==> config.mk <==
export PLATFORM = ihp-sg13g2
export DESIGN_NAME = hamming_secded_decoder
export DESIGN_NICKNAME = d
export VERILOG_FILES = /design/src/rtl/hamming_secded_decoder.sv
export SDC_FILE = /design/constraint.sdc
export NUM_CORES = 1
export LEC_CHECK = 0
export ABC_AREA = 1
export BUFFER_PORTS_ARGS = -buffer_cell sg13g2_buf_2
export CAP_MARGIN = 20
export CORE_MARGIN = 20
export CORE_UTILIZATION = 56
export DETAILED_ROUTE_END_ITERATION = 12
export PLACE_DENSITY_LB_ADDON = 0.12
export RECOVER_POWER = 50
export SLEW_MARGIN = 20
export SYNTH_ARGS = -nofsm -noshare
export SYNTH_HDL_FRONTEND = slang
export SYNTH_SLANG_ARGS = --single-unit
==> constraint.sdc <==
create_clock -name clk -period 2 [get_ports clk]
set_input_delay 0.4 -clock clk [delete_from_list [all_inputs] [get_ports clk]]
set_output_delay 0.4 -clock clk [all_outputs]
set_load 0.02 [all_outputs]
==> src/rtl/hamming_secded_decoder.sv <==
// hamming_secded_decoder
// Receive-side SECDED decoder for the 16-bit extended Hamming (15,11) code.
// It has a 2-stage valid/ready pipeline with back-pressure:
//   S1 registers the codeword; syndrome and overall parity are computed from it.
//   S2 classifies the word, corrects a single error and registers the results.
// Optional saturating error counters are built in only when the
// HAMMING_DEC_STATS_EN macro is defined.
//
// Ports:
//   clk, rst        rising-edge clock, asynchronous active-high reset
//   in_valid        codeword present on in_codeword
//   in_ready        decoder can accept this cycle (combinational from out_ready)
//   in_codeword     bit 0 = overall parity, bits 1..15 = Hamming positions 1..15
//   out_valid       decoded result present
//   out_ready       downstream accepts this cycle
//   out_data        11-bit decoded data
//   out_single      single error detected and corrected
//   out_double      double error detected; data left uncorrected
//   out_err_pos     corrected bit index, 0 unless a single error is reported
//   stats_clear     synchronous clear of both counters
//   cnt_single      saturating count of delivered single errors
//   cnt_double      saturating count of delivered double errors
module hamming_secded_decoder #(
  parameter int unsigned CNT_W = 16
) (
  input  logic             clk,
  input  logic             rst,
  input  logic             in_valid,
  output logic             in_ready,
  input  logic [15:0]      in_codeword,
  output logic             out_valid,
  input  logic             out_ready,
  output logic [10:0]      out_data,
  output logic             out_single,
  output logic             out_double,
  output logic [3:0]       out_err_pos,
  input  logic             stats_clear,
  output logic [CNT_W-1:0] cnt_single,
  output logic [CNT_W-1:0] cnt_double
);

  localparam int unsigned CW_W   = 16;
  localparam int unsigned DATA_W = 11;
  localparam int unsigned POS_W  = 4;

  logic              r_s1_valid;
  logic [CW_W-1:0]   r_s1_code;
  logic              r_out_valid;
  logic [DATA_W-1:0] r_out_data;
  logic              r_out_single;
  logic              r_out_double;
  logic [POS_W-1:0]  r_out_err_pos;

  logic              w_s2_load;
  logic              w_s1_load;
  logic [POS_W-1:0]  w_syndrome;
  logic              w_parity;
  logic              w_syn_nz;
  logic [CW_W-1:0]   w_flip;
  logic [CW_W-1:0]   w_fixed;
  logic [DATA_W-1:0] w_data;
  logic              w_single;
  logic              w_double;
  logic [POS_W-1:0]  w_err_pos;

  // Pipeline advance: S2 frees when empty or drained; S1 frees when empty or moving on.
  assign w_s2_load = !r_out_valid || out_ready;
  assign w_s1_load = !r_s1_valid || w_s2_load;
  assign in_ready  = w_s1_load;

  // Syndrome is the XOR of the indices of all set bits in positions 1..15.
  always_comb begin
    w_syndrome = '0;
    for (int i = 1; i < 16; i++) begin
      if (r_s1_code[i]) w_syndrome = w_syndrome ^ POS_W'(i);
    end
  end

  assign w_parity = ^r_s1_code;
  assign w_syn_nz = |w_syndrome;

  // Odd overall parity means a single error (bit 0 itself when the syndrome is 0);
  // even parity with a nonzero syndrome means a double error, left uncorrected.
  assign w_single  = w_parity;
  assign w_double  = !w_parity && w_syn_nz;
  assign w_flip    = (w_parity && w_syn_nz) ? (CW_W'(1) << w_syndrome) : '0;
  assign w_fixed   = r_s1_code ^ w_flip;
  assign w_err_pos = w_parity ? w_syndrome : '0;

  // Data bits live at positions 3,5,6,7,9..15 (LSB first).
  assign w_data = {w_fixed[15:9], w_fixed[7:5], w_fixed[3]};

  // S1: codeword register.
  always_ff @(posedge clk or posedge rst) begin
    if (rst) begin
      r_s1_valid <= 1'b0;
      r_s1_code  <= '0;
    end else if (w_s1_load) begin
      r_s1_valid <= in_valid;
      if (in_valid) r_s1_code <= in_codeword;
    end
  end

  // S2: classified and corrected output register; holds while stalled.
  always_ff @(posedge clk or posedge rst) begin
    if (rst) begin
      r_out_valid   <= 1'b0;
      r_out_data    <= '0;
      r_out_single  <= 1'b0;
      r_out_double  <= 1'b0;
      r_out_err_pos <= '0;
    end else if (w_s2_load) begin
      r_out_valid <= r_s1_valid;
      if (r_s1_valid) begin
        r_out_data    <= w_data;
        r_out_single  <= w_single;
        r_out_double  <= w_double;
        r_out_err_pos <= w_err_pos;
      end
    end
  end

  assign out_valid   = r_out_valid;
  assign out_data    = r_out_data;
  assign out_single  = r_out_single;
  assign out_double  = r_out_double;
  assign out_err_pos = r_out_err_pos;

`ifdef HAMMING_DEC_STATS_EN
  localparam logic [CNT_W-1:0] CNT_MAX = '1;

  logic             w_out_hs;
  logic [CNT_W-1:0] r_cnt_single;
  logic [CNT_W-1:0] r_cnt_double;

  assign w_out_hs = r_out_valid && out_ready;

  // Saturating counters; a clear wins over a same-cycle increment.
  always_ff @(posedge clk or posedge rst) begin
    if (rst) begin
      r_cnt_single <= '0;
      r_cnt_double <= '0;
    end else if (stats_clear) begin
      r_cnt_single <= '0;
      r_cnt_double <= '0;
    end else if (w_out_hs) begin
      if (r_out_single && (r_cnt_single != CNT_MAX)) r_cnt_single <= r_cnt_single + CNT_W'(1);
      if (r_out_double && (r_cnt_double != CNT_MAX)) r_cnt_double <= r_cnt_double + CNT_W'(1);
    end
  end

  assign cnt_single = r_cnt_single;
  assign cnt_double = r_cnt_double;
`else
  logic w_unused_stats_clear;

  assign w_unused_stats_clear = stats_clear;
  assign cnt_single = '0;
  assign cnt_double = '0;
`endif

endmodule

==> results of run 1 <==
## tightest hold or removal path: stages, from the launching register on
cell	delay [ns]
dfrbpq_1	0.18
nand2_1	0.04
nand2_1	0.04
## logic make-up after synthesis
logic type / after synthesis / share of synthesized area [%]
simple gates: 77 / 16.96
buf+inv: 60 / 10.83
xor+xnor: 38 / 15.03
flops: 35 / 46.74
compound gates: 28 / 7.221
mux: 6 / 3.017
other cells: 1 / 0.1978
## worst paths after layout
check | from | endpoint | slack [ns] | depth (start not counted)
max | r_s1_code[7] | out_data[6] | 0.59 | 7
min | out_data[10] | out_data[10] | 0.29 | 2
max reg2reg | r_s1_code[7] | out_data[6] | 0.59 | 7
min reg2reg | out_data[10] | out_data[10] | 0.29 | 2
max in group asynchronous | rst | r_s1_code[4] | 0.99 | 4
min in group asynchronous | rst | out_data[4] | 0.51 | 2
## metal layers
metal | up-vias | track usage (%)
Metal5 | - | 0
Metal4 | 0 | 0.06614
Metal3 | 18 | 9.682
Metal2 | 606 | 15.74
Metal1 | 857 | -
## state kept, by name (all words and copies together), names as in the netlist
register,cells
out_data,11
out_double,1
out_err_pos,4
out_single,1
out_valid,1
r_s1_code,16
r_s1_valid,1
## power by group
| part | switching (W) | internal, W |
|---|---|---|
| Clock | 0.000162 | 0.000172 |
| Sequential | 0.0000766 | 0.00119 |
| Combinational | 0.000611 | 0.000343 |
| Total | 0.000850 | 0.00171 |
## cell type report
type | count | area share (%)
inverter | 23 | 3.059
clock buffer | 9 | 3.102
sequential | 35 | 40.72
clock inverter | 5 | 0.6463
tie | 32 | 5.515
multi-input combinational | 149 | 36.79
timing repair buffer | 54 | 10.17
## cells in the mapped netlist
| cell | instances | area [um2] |
|---|---|---|
| a21o_1 | 3 | 38.10 |
| a21oi_1 | 21 | 190.5 |
| buf_1 | 37 | 268.5 |
| dfrbpq_1 | 35 | 1715 |
| inv_1 | 21 | 114.3 |
| inv_2 | 2 | 14.52 |
| mux2_1 | 5 | 90.72 |
| mux2_2 | 1 | 19.96 |
| nand2_1 | 34 | 246.8 |
| nand2_2 | 3 | 32.66 |
| nand3_1 | 8 | 72.58 |
| nand3b_1 | 1 | 12.70 |
| nand4_1 | 1 | 10.89 |
| nor2_1 | 23 | 166.9 |
| nor2_2 | 4 | 43.55 |
| nor3_1 | 1 | 9.072 |
| nor3_2 | 1 | 16.33 |
| nor4_1 | 1 | 10.89 |
| o21ai_1 | 4 | 36.29 |
| tielo | 1 | 7.258 |
| xnor2_1 | 33 | 479.0 |
| xor2_1 | 5 | 72.58 |
## metrics by stage
step	hold WS (ns)	instances	util, %	power, W	cell area, um2
2_1_floorplan	0.2753	276	-	0.002013	3894
3_3_place_gp	0.2826	293	67.02	0.002253	4086
3_5_place_dp	0.2845	293	67.02	0.002274	4086
4_1_cts	0.2961	307	69.61	0.002610	4244
5_1_grt	0.3131	307	69.08	0.002725	4211
6_report	0.2934	307	69.08	0.002558	4211
==> summary.md, run 1 <==
| Metric | Value |
|---|---|
| Status | `finished, final reports clean` |
| Multi-input gate area | `between 1500 and 2000 um2` |
| Row count | `20` |
| Critical Path RT | `2.10 ns` |
| Detail Placement HPWL | `5.286 mm` |
| Vias in the first global route | `1530` |
| Vias/cell | `between 4 and 5` |
| Slowest stage cell, crit path | `dfrbpq_1` |
| Total number of vias | `between 1000 and 1500` |
| Initial antenna violation count | `0` |
| Cts repair resizes | `0` |
| Slowest Stage Delay on Critical Path | `0.24 ns` |
| GP Congestion | `between 0.5 and 0.6` |
| Setup Fix Bufs, Post-CTS | `0` |
| Largest net degree at the start of global routing | `9` |
| Count of cell types in the netlist | `22` |
| Num CTS Buffers | `9` |
| Final #Nets | `around 330` |
| Congestion Overflow GR | `0` |
| WL per Instance | `around 20 um` |
| Setup-failing EPs final | `0` |
| Period minus WS final | `1.408 ns` |
| First-pass GRT wire length | `9.532 mm` |
| Clk root buf | `buf_4` |
| Slew @ Worst Pin | `~0.24 ns` |
| Power Density | `~610 nW/um2` |
| Metal2 Wirelength | `approximately 3.4 mm` |
| Core ar. | `6096 um2` |
| Pins over their fanout limit | `0` |
| Clock Sinks | `35` |
| YS warnings | `1` |
| Worst slack at placement | `between 0.5 and 0.6 ns` |
| FMAX | `just over 700 MHz` |
| Max-Cap Viols | `0` |
| Area growth from synthesis to layout | `14.79%` |
| Setup crit end kind | `flip-flop` |
| Io pins | `just over 70` |
| Metal3 Wirelength | `between 2 and 3 mm` |
| Final slew viol count | `0` |
| Tap cells | `0` |
| Initial Util | `about 60%` |
| Headroom to the max-slew limit | `between 90% and 100%` |
| Commonest cells after routing, fill and taps aside | `dfrbpq_1, nand2_1, buf_1` |
| RSZ-0062 raised after global routing | `no` |
| Avg Cell Area, Syn | `roughly 15 um2` |
| CP Launch Type | `flip-flop` |
| TNS Setup | `0 ns` |
| CTS Buffer Depth | `2` |
| Die ar. | `about 15000 um2` |
| Final ANT Viol Nets | `0` |
| Static Leak | `~130 nW` |
| Initial drt markers | `78` |
| CTS clk-pin slew, worst paths | `about 0.040 ns` |
| Hold buffers post-CTS | `0` |
| First drt pass iteration count | `4` |
| Die X | `about 120 um` |
| IO Port Bufs | `38` |
| Worst-path fanout max | `5` |
| Worst-Skew Late Latency | `~0.22 ns` |
| Htree depth | `3` |
| Critical Path AT | `around 1.5 ns` |
| VDD IR max | `about 12000 uV` |
| GRT Util Overall | `approximately 6.2%` |
| Post-synthesis sequential element count | `35` |
| Critical path class | `reg -> reg` |
| Sequential share of the synthesized area | `46.74%` |
| Setup WS post-layout | `approximately 0.6 ns` |
| Post-Syn Area | `between 3000 and 4000 um2` |
| Fillers | `337` |
| Most common cell after layout, fill and taps aside | `dfrbpq_1` |
| HP Class | `reg -> reg` |
| DRC Markers | `0` |
| Buf+Inv Stages, Crit Path | `0` |
| Setup Skew | `0.005239 ns` |
| Sequential cell area | `1715 um2` |
| DR top layer | `Metal4` |
| TritonCTS clock tree | `built` |
| Final wirelength | `6.210 mm` |
| N_diodes | `0` |
| Vert. Die Dim | `~120 um` |
| Routed wl Metal4 | `99 um` |
| Cells after synthesis | `between 200 and 250` |
| Hold Fails Final Rpt | `0` |
| Share of layout cells above drive strength 1 | `about an eighth` |
| Critical Path, Cell by Cell | `xnor2_1 > xnor2_1 > xnor2_1 > nor2_1 > nand2_1 > xnor2_1 > a21oi_1` |
| Period Utilization, post-route | `between 70% and 80%` |
| Most common cell on crit path | `xnor2_1` |
| Top delay family on crit path | `XOR/XNOR gates` |
Power figures use the tool's default switching activity.
==> inputs of run 2 (changes only) <==
--- a/config.mk
+++ b/config.mk
@@ -5,11 +5,11 @@
 export SDC_FILE = /design/constraint.sdc
 export NUM_CORES = 1
 export LEC_CHECK = 0
-export ABC_AREA = 1
+export ABC_AREA = 0
 export BUFFER_PORTS_ARGS = -buffer_cell sg13g2_buf_2
 export CAP_MARGIN = 20
 export CORE_MARGIN = 20
-export CORE_UTILIZATION = 56
+export CORE_UTILIZATION = 47
 export DETAILED_ROUTE_END_ITERATION = 12
 export PLACE_DENSITY_LB_ADDON = 0.12
 export RECOVER_POWER = 50
==> constraint.sdc (replaced) <==
create_clock -name clk -period 1.2 [get_ports clk]
set_input_delay 0.24 -clock clk [delete_from_list [all_inputs] [get_ports clk]]
set_output_delay 0.24 -clock clk [all_outputs]
set_load 0.02 [all_outputs]
==> summary.md, run 2 <==
| Metric | Value |
|---|---|
| Headroom to the max-slew limit | `91.46%` |
| CTS Buffer Depth | `2` |
| DRC Markers | `0` |
| Pwr Total | `approximately 0.0055 W` |
| Largest net degree at the start of global routing | `9` |
| Prevailing post-synth register cell | `dfrbpq_1` |
| Routed wl Metal4 | `94 um` |
| Post-synth top area share | `46.26%` |
| Failing checks | `setup timing` |
| Critical path class | `reg -> reg` |
| Row count | `22` |
| Critical Path AT | `approximately 1.5 ns` |
| Setup-failing EPs final | `17` |
| Clk root buf | `buf_4` |
| Die X | `128.8 um` |
| Slowest Stage Delay on Critical Path | `~0.20 ns` |
| Clock Sinks | `35` |
| Buf+Inv Stages, Crit Path | `2` |
| Die ar. | `around 17000 um2` |
| Post-Syn Area | `3707 um2` |
| Most common cell after layout, fill and taps aside | `buf_1` |
| Setup crit end kind | `flip-flop` |
| Share of layout cells above drive strength 1 | `22.35%` |
| Sequential share of the synthesized area | `between 40 and 50%` |
| RSZ-0062 raised after global routing | `yes` |
| Synth top area cells | `dfrbpq_1, xnor2_1, mux2_1` |
| Io pins | `72` |
| Top delay family on crit path | `XOR/XNOR gates` |
| Final ANT Viol Nets | `0` |
| GRT Util Overall | `6.107%` |
| Core ar. | `roughly 7300 um2` |
| Num CTS Buffers | `9` |
| CP Launch Type | `flip-flop` |
| Register name with the most flops | `r_s1_code` |
| Detail Placement HPWL | `around 5.6 mm` |
| Total number of vias | `1614` |
| Commonest cells after routing, fill and taps aside | `buf_1, buf_2, tielo` |
| Period minus WS final | `between 1 and 1.5 ns` |
| N_diodes | `0` |
| Critical Path RT | `~1.3 ns` |
| Congestion Overflow GR | `0` |
| Final wirelength | `6.861 mm` |
| Vert. Die Dim | `about 130 um` |
| Cell taking the most area after synthesis | `dfrbpq_1` |
| Initial drt markers | `between 50 and 60` |
| Metal3 Wirelength | `2.891 mm` |
| Post-synthesis sequential element count | `35` |
| Slowest stage cell, crit path | `dfrbpq_2` |
| Most common cell on crit path | `xnor2_1` |
| Final slew viol count | `0` |
| Avg Cell Area, Syn | `roughly 17 um2` |
| YS warnings | `1` |
| HP Class | `in -> reg` |
| GP Congestion | `~0.5` |
| IO Port Bufs | `38` |
| Htree depth | `3` |
| Initial Util | `roughly half` |
| Status | `complete, but fails checks` |
| Max reg flops | `16` |
| Static Leak | `~180 nW` |
| Placed Area | `between 4000 and 5000 um2` |
| Power Density | `1124 nW/um2` |
| Slew @ Worst Pin | `~0.21 ns` |
| Setup Skew | `between 0.005 and 0.006 ns` |
| Tap cells | `0` |
| CTS clk-pin slew, worst paths | `~0.04 ns` |
| Worst-path fanout max | `8` |
| Top cells by count, synth | `buf_1, dfrbpq_1, xnor2_1, mux2_1` |
| Non-Filler Cell Area, Final | `between 4000 and 5000 um2` |
| Worst-Skew Late Latency | `approximately 0.23 ns` |
| Hold Fails Final Rpt | `0` |
| Reg2reg setup slack | `-0.17 ns` |
| Period Utilization, post-route | `114.3%` |
| Setup WS post-layout | `-0.1718 ns` |
| Metal2 Wirelength | `slightly below 4 mm` |
| Most numerous cell in the Yosys netlist | `buf_1` |
| Final #Nets | `356` |
| Critical Path, Cell by Cell | `xnor2_1 > xnor2_1 > xnor2_1 > xnor2_1 > buf_8 > buf_16 > nand4_1 > xor2_1 > o21ai_1` |
| Area growth from synthesis to layout | `32.35%` |
| Cells after synthesis | `214` |
| First-pass GRT wire length | `about 11 mm` |
| Max-Cap Viols | `0` |
| FMAX | `about 730 MHz` |
| Pins over their fanout limit | `0` |
| First drt pass iteration count | `4` |
| WHS | `approximately 0.17 ns` |
| Count of cell types in the netlist | `29` |
| Initial antenna violation count | `0` |
| WL per Instance | `about 20 um` |
| TritonCTS clock tree | `built` |
| Vias in the first global route | `roughly 1800` |
| VDD IR max | `8246 uV` |
| Vias/cell | `around 4.7` |
-- run 2: worst paths after layout --
kind	from	end	depth (start not counted)
setup / recovery	r_s1_code[11]	out_data[3]	9
hold / removal	in_valid	r_s1_valid	2
setup reg to reg	r_s1_code[11]	out_data[3]	9
hold reg to reg	out_data[5]	out_data[5]	2
max in group asynchronous	rst	out_data[4]	4
min in group asynchronous	rst	r_s1_code[14]	2
-- run 2: where the power goes --
group / internal, W / switching, W
registers: 0.00200 / 0.000107
logic: 0.00147 / 0.00136
clock network: 0.000305 / 0.000273
total: 0.00377 / 0.00174
-- run 2: cell type report --
cell class | count | area [um2]
Fill cell | 384 | 2439
Clock buffer | 11 | 145.2
Inverter | 1 | 5.443
Sequential cell | 35 | 1727
Timing Repair Buffer | 118 | 1051
Clock inverter | 5 | 27.22
Tie cell | 32 | 232.2
Multi-Input combinational cell | 138 | 1718
-- run 2: cells by family after synthesis --
family | synth area share, %
buffers and inverters | 8.272
DFF | 46.26
and+or+nand+nor | 12.97
AOI/OAI and AO/OA | 6.705
muxes | 10.33
other | 0.1958
xor gates and xnor gates | 15.27
-- run 2: through the flow --
| stage | setup slack (ns) | std cells | utilization, % | setup TNS (ns) |
|---|---|---|---|---|
| floorplan | -0.2051 | 245 | - | -2.616 |
| global placement | -0.1504 | 307 | 61.98 | -1.937 |
| global route | -0.3248 | 340 | 66.80 | -4.539 |
| finish | -0.1718 | 340 | 66.80 | -2.291 |
| CTS | -0.1736 | 337 | 66.92 | -2.291 |
| detailed placement | -0.1864 | 307 | 61.98 | -2.493 |
-- run 2: metal layers --
metal,GRT usage (%),share of wire (%),vias to the layer above
Metal2,15.32,56,664
Metal4,0.08623,1.4,0
Metal5,0,0,-
Metal1,-,-,936
Metal3,9.692,42,14
-- run 2: timing repair --
item	4_1_cts	5_1_grt
cloned	0	0
hold buffers	0	0
gates resized for setup	11	1
setup endpoints to repair	17	17
pin swaps	18	11
setup buffers	14	3
==> inputs of run 3 (changes only) <==
--- a/config.mk
+++ b/config.mk
@@ -6,14 +6,15 @@
 export NUM_CORES = 1
 export LEC_CHECK = 0
 export ABC_AREA = 0
-export BUFFER_PORTS_ARGS = -buffer_cell sg13g2_buf_2
 export CAP_MARGIN = 20
 export CORE_MARGIN = 20
-export CORE_UTILIZATION = 47
+export CORE_UTILIZATION = 56
 export DETAILED_ROUTE_END_ITERATION = 12
+export DONT_BUFFER_PORTS = 1
 export PLACE_DENSITY_LB_ADDON = 0.12
 export RECOVER_POWER = 50
 export SLEW_MARGIN = 20
 export SYNTH_ARGS = -nofsm -noshare
 export SYNTH_HDL_FRONTEND = slang
 export SYNTH_SLANG_ARGS = --single-unit
+export TNS_END_PERCENT = 5
==> summary.md, run 3 (synthesized netlist as in run 2, its figures left out) <==
| Metric | Value |
|---|---|
| Total number of vias | `1517` |
| Fillers | `roughly 280` |
| Reg2reg setup slack | `-0.20 ns` |
| Final wirelength | `6.822 mm` |
| HP Class | `in -> reg` |
| Headroom to the max-slew limit | `approximately nine tenths` |
| Critical Path AT | `approximately 1.5 ns` |
| R2R cell count | `8` |
| Core ar. | `6133 um2` |
| WL per Instance | `between 20 and 25 um` |
| Final ANT Viol Nets | `0` |
| Period minus WS final | `between 1 and 1.5 ns` |
| Clock Sinks | `35` |
| Critical Path RT | `1.29 ns` |
| Reg2reg end | `out_data[2]` |
| Area growth from synthesis to layout | `17.91%` |
| Status | `complete, but fails checks` |
| GRT Util Overall | `6.768%` |
| Final #Nets | `slightly above 300` |
| Pins over their fanout limit | `0` |
| Worst-Skew Late Latency | `0.22 ns` |
| Congestion Overflow GR | `0` |
| First drt pass iteration count | `4` |
| First-pass GRT wire length | `between 10 and 15 mm` |
| Final slew viol count | `0` |
| Hold Crit Depth | `1` |
| Static Leak | `137.0 nW` |
| Initial Util | `60.44%` |
| Worst r2r src | `r_s1_code[13]` |
| Initial antenna violation count | `0` |
| Setup Skew | `slightly below 0.006 ns` |
| FMAX | `between 700 and 800 MHz` |
| N_diodes | `0` |
| IO Port Bufs | `0` |
| DRC Markers | `0` |
| Largest net degree at the start of global routing | `9` |
| Critical Path, Cell by Cell | `xor2_1 > xnor2_1 > buf_1 > xor2_1 > buf_2 > nand4_1 > xor2_1 > o21ai_1` |
| Clk root buf | `buf_4` |
| Share of layout cells above drive strength 1 | `around 13%` |
| GP Congestion | `0.5317` |
| Beginning of the critical path | `r_s1_code[13]` |
| Vias/cell | `about 5.3` |
| Setup WS post-layout | `-0.1993 ns` |
| Row count | `20` |
| Register name with the most flops | `r_s1_code` |
| Max reg flops | `16` |
| Slowest Stage Delay on Critical Path | `around 0.19 ns` |
| Vert. Die Dim | `around 120 um` |
| CTS Buffer Depth | `2` |
| TritonCTS clock tree | `built` |
| Initial drt markers | `between 100 and 150` |
| Setup-failing EPs final | `17` |
| VDD IR max | `approximately 11000 uV` |
| Die X | `121.4 um` |
| Power Density | `~1100 nW/um2` |
| Detail Placement HPWL | `5.693 mm` |
| Most common cell on crit path | `xor2_1` |
| Critical path class | `reg -> reg` |
| Pwr Total | `around 0.0050 W` |
| Die ar. | `roughly 15000 um2` |
| Tap cells | `0` |
| Worst-path fanout max | `3` |
| Vias in the first global route | `1648` |
| Worst Hold Launch | `in_valid` |
| CP Launch Type | `flip-flop` |
| CTS clk-pin slew, worst paths | `0.04 ns` |
| Failing checks | `setup timing` |
| Sequential cell area | `1718 um2` |
| Commonest cells after routing, fill and taps aside | `buf_1, dfrbpq_1, tielo` |
| Multi-input gate area | `1720 um2` |
| WHS | `roughly 0.12 ns` |
| Setup crit end kind | `flip-flop` |
| RSZ-0062 raised after global routing | `yes` |
| Period Utilization, post-route | `116.6%` |
| WHS Endpoint | `r_s1_valid` |
| Slew @ Worst Pin | `0.2218 ns` |
| Slowest stage cell, crit path | `dfrbpq_1` |
| Max-Cap Viols | `0` |
| Htree depth | `3` |
| Num CTS Buffers | `9` |
| Io pins | `between 70 and 80` |
| Hold Fails Final Rpt | `0` |
| Most common cell after layout, fill and taps aside | `buf_1` |
[run 3: power breakdown]
group / internal [W] / switching (W)
combinational: 0.00104 / 0.00115
sequential: 0.00199 / 0.000265
clock: 0.000296 / 0.000267
total: 0.00333 / 0.00169
[run 3: critical path: cells and delay by family (launching register included)]
kind | cells | cell delay, ns
and+or+nand+nor | 1 | 0.13
buffers and inverters | 2 | 0.24
DFF | 1 | 0.19
AOI/OAI and AO/OA | 1 | 0.09
xor gates and xnor gates | 4 | 0.62
[run 3: metrics by stage]
| stage | setup WS (ns) | TNS, ns | instances | util [%] | area [um2] |
|---|---|---|---|---|---|
| finish | -0.1993 | -2.591 | 287 | 71.27 | 4371 |
| global placement | -0.1694 | -2.299 | 266 | 67.13 | 4117 |
| floorplan | -0.2151 | -3.441 | 245 | - | 3935 |
| detailed placement | -0.2666 | -3.282 | 266 | 67.13 | 4117 |
| CTS | -0.1814 | -2.439 | 287 | 71.51 | 4385 |
| global route | -0.3284 | -4.762 | 287 | 71.27 | 4371 |
[run 3: worst max-delay path by stage]
stage,depth (start not counted),slack [ns],end
finish,8,-0.20,out_data[2]
global route,8,-0.33,out_err_pos[2]
CTS,8,-0.18,out_data[10]
detailed placement,8,-0.27,out_data[1]
global placement,7,-0.17,out_data[9]
floorplan,7,-0.22,out_data[8]
[run 3: area by class of cell]
type / instances / area share, %
timing repair buffer: 66 / 12.12
sequential: 35 / 39.31
clock buffer: 10 / 3.155
clock inverter: 5 / 0.6227
inverter: 1 / 0.1245
multi-input combinational: 138 / 39.35
tie: 32 / 5.313
[run 3: per-layer routing]
layer,global-route usage [%],wire [um]
Metal5,0,0
Metal4,0.1312,149
Metal3,10.14,2759
Metal2,17.74,3913
[run 3: repair_timing]
action                     in CTS  in global routing
resized for setup              12                  2
pin swaps                      17                  8
hold buffers                    0                  0
gates cloned                    0                  0
setup buffers                   6                  0
setup endpoints to repair      17                 17
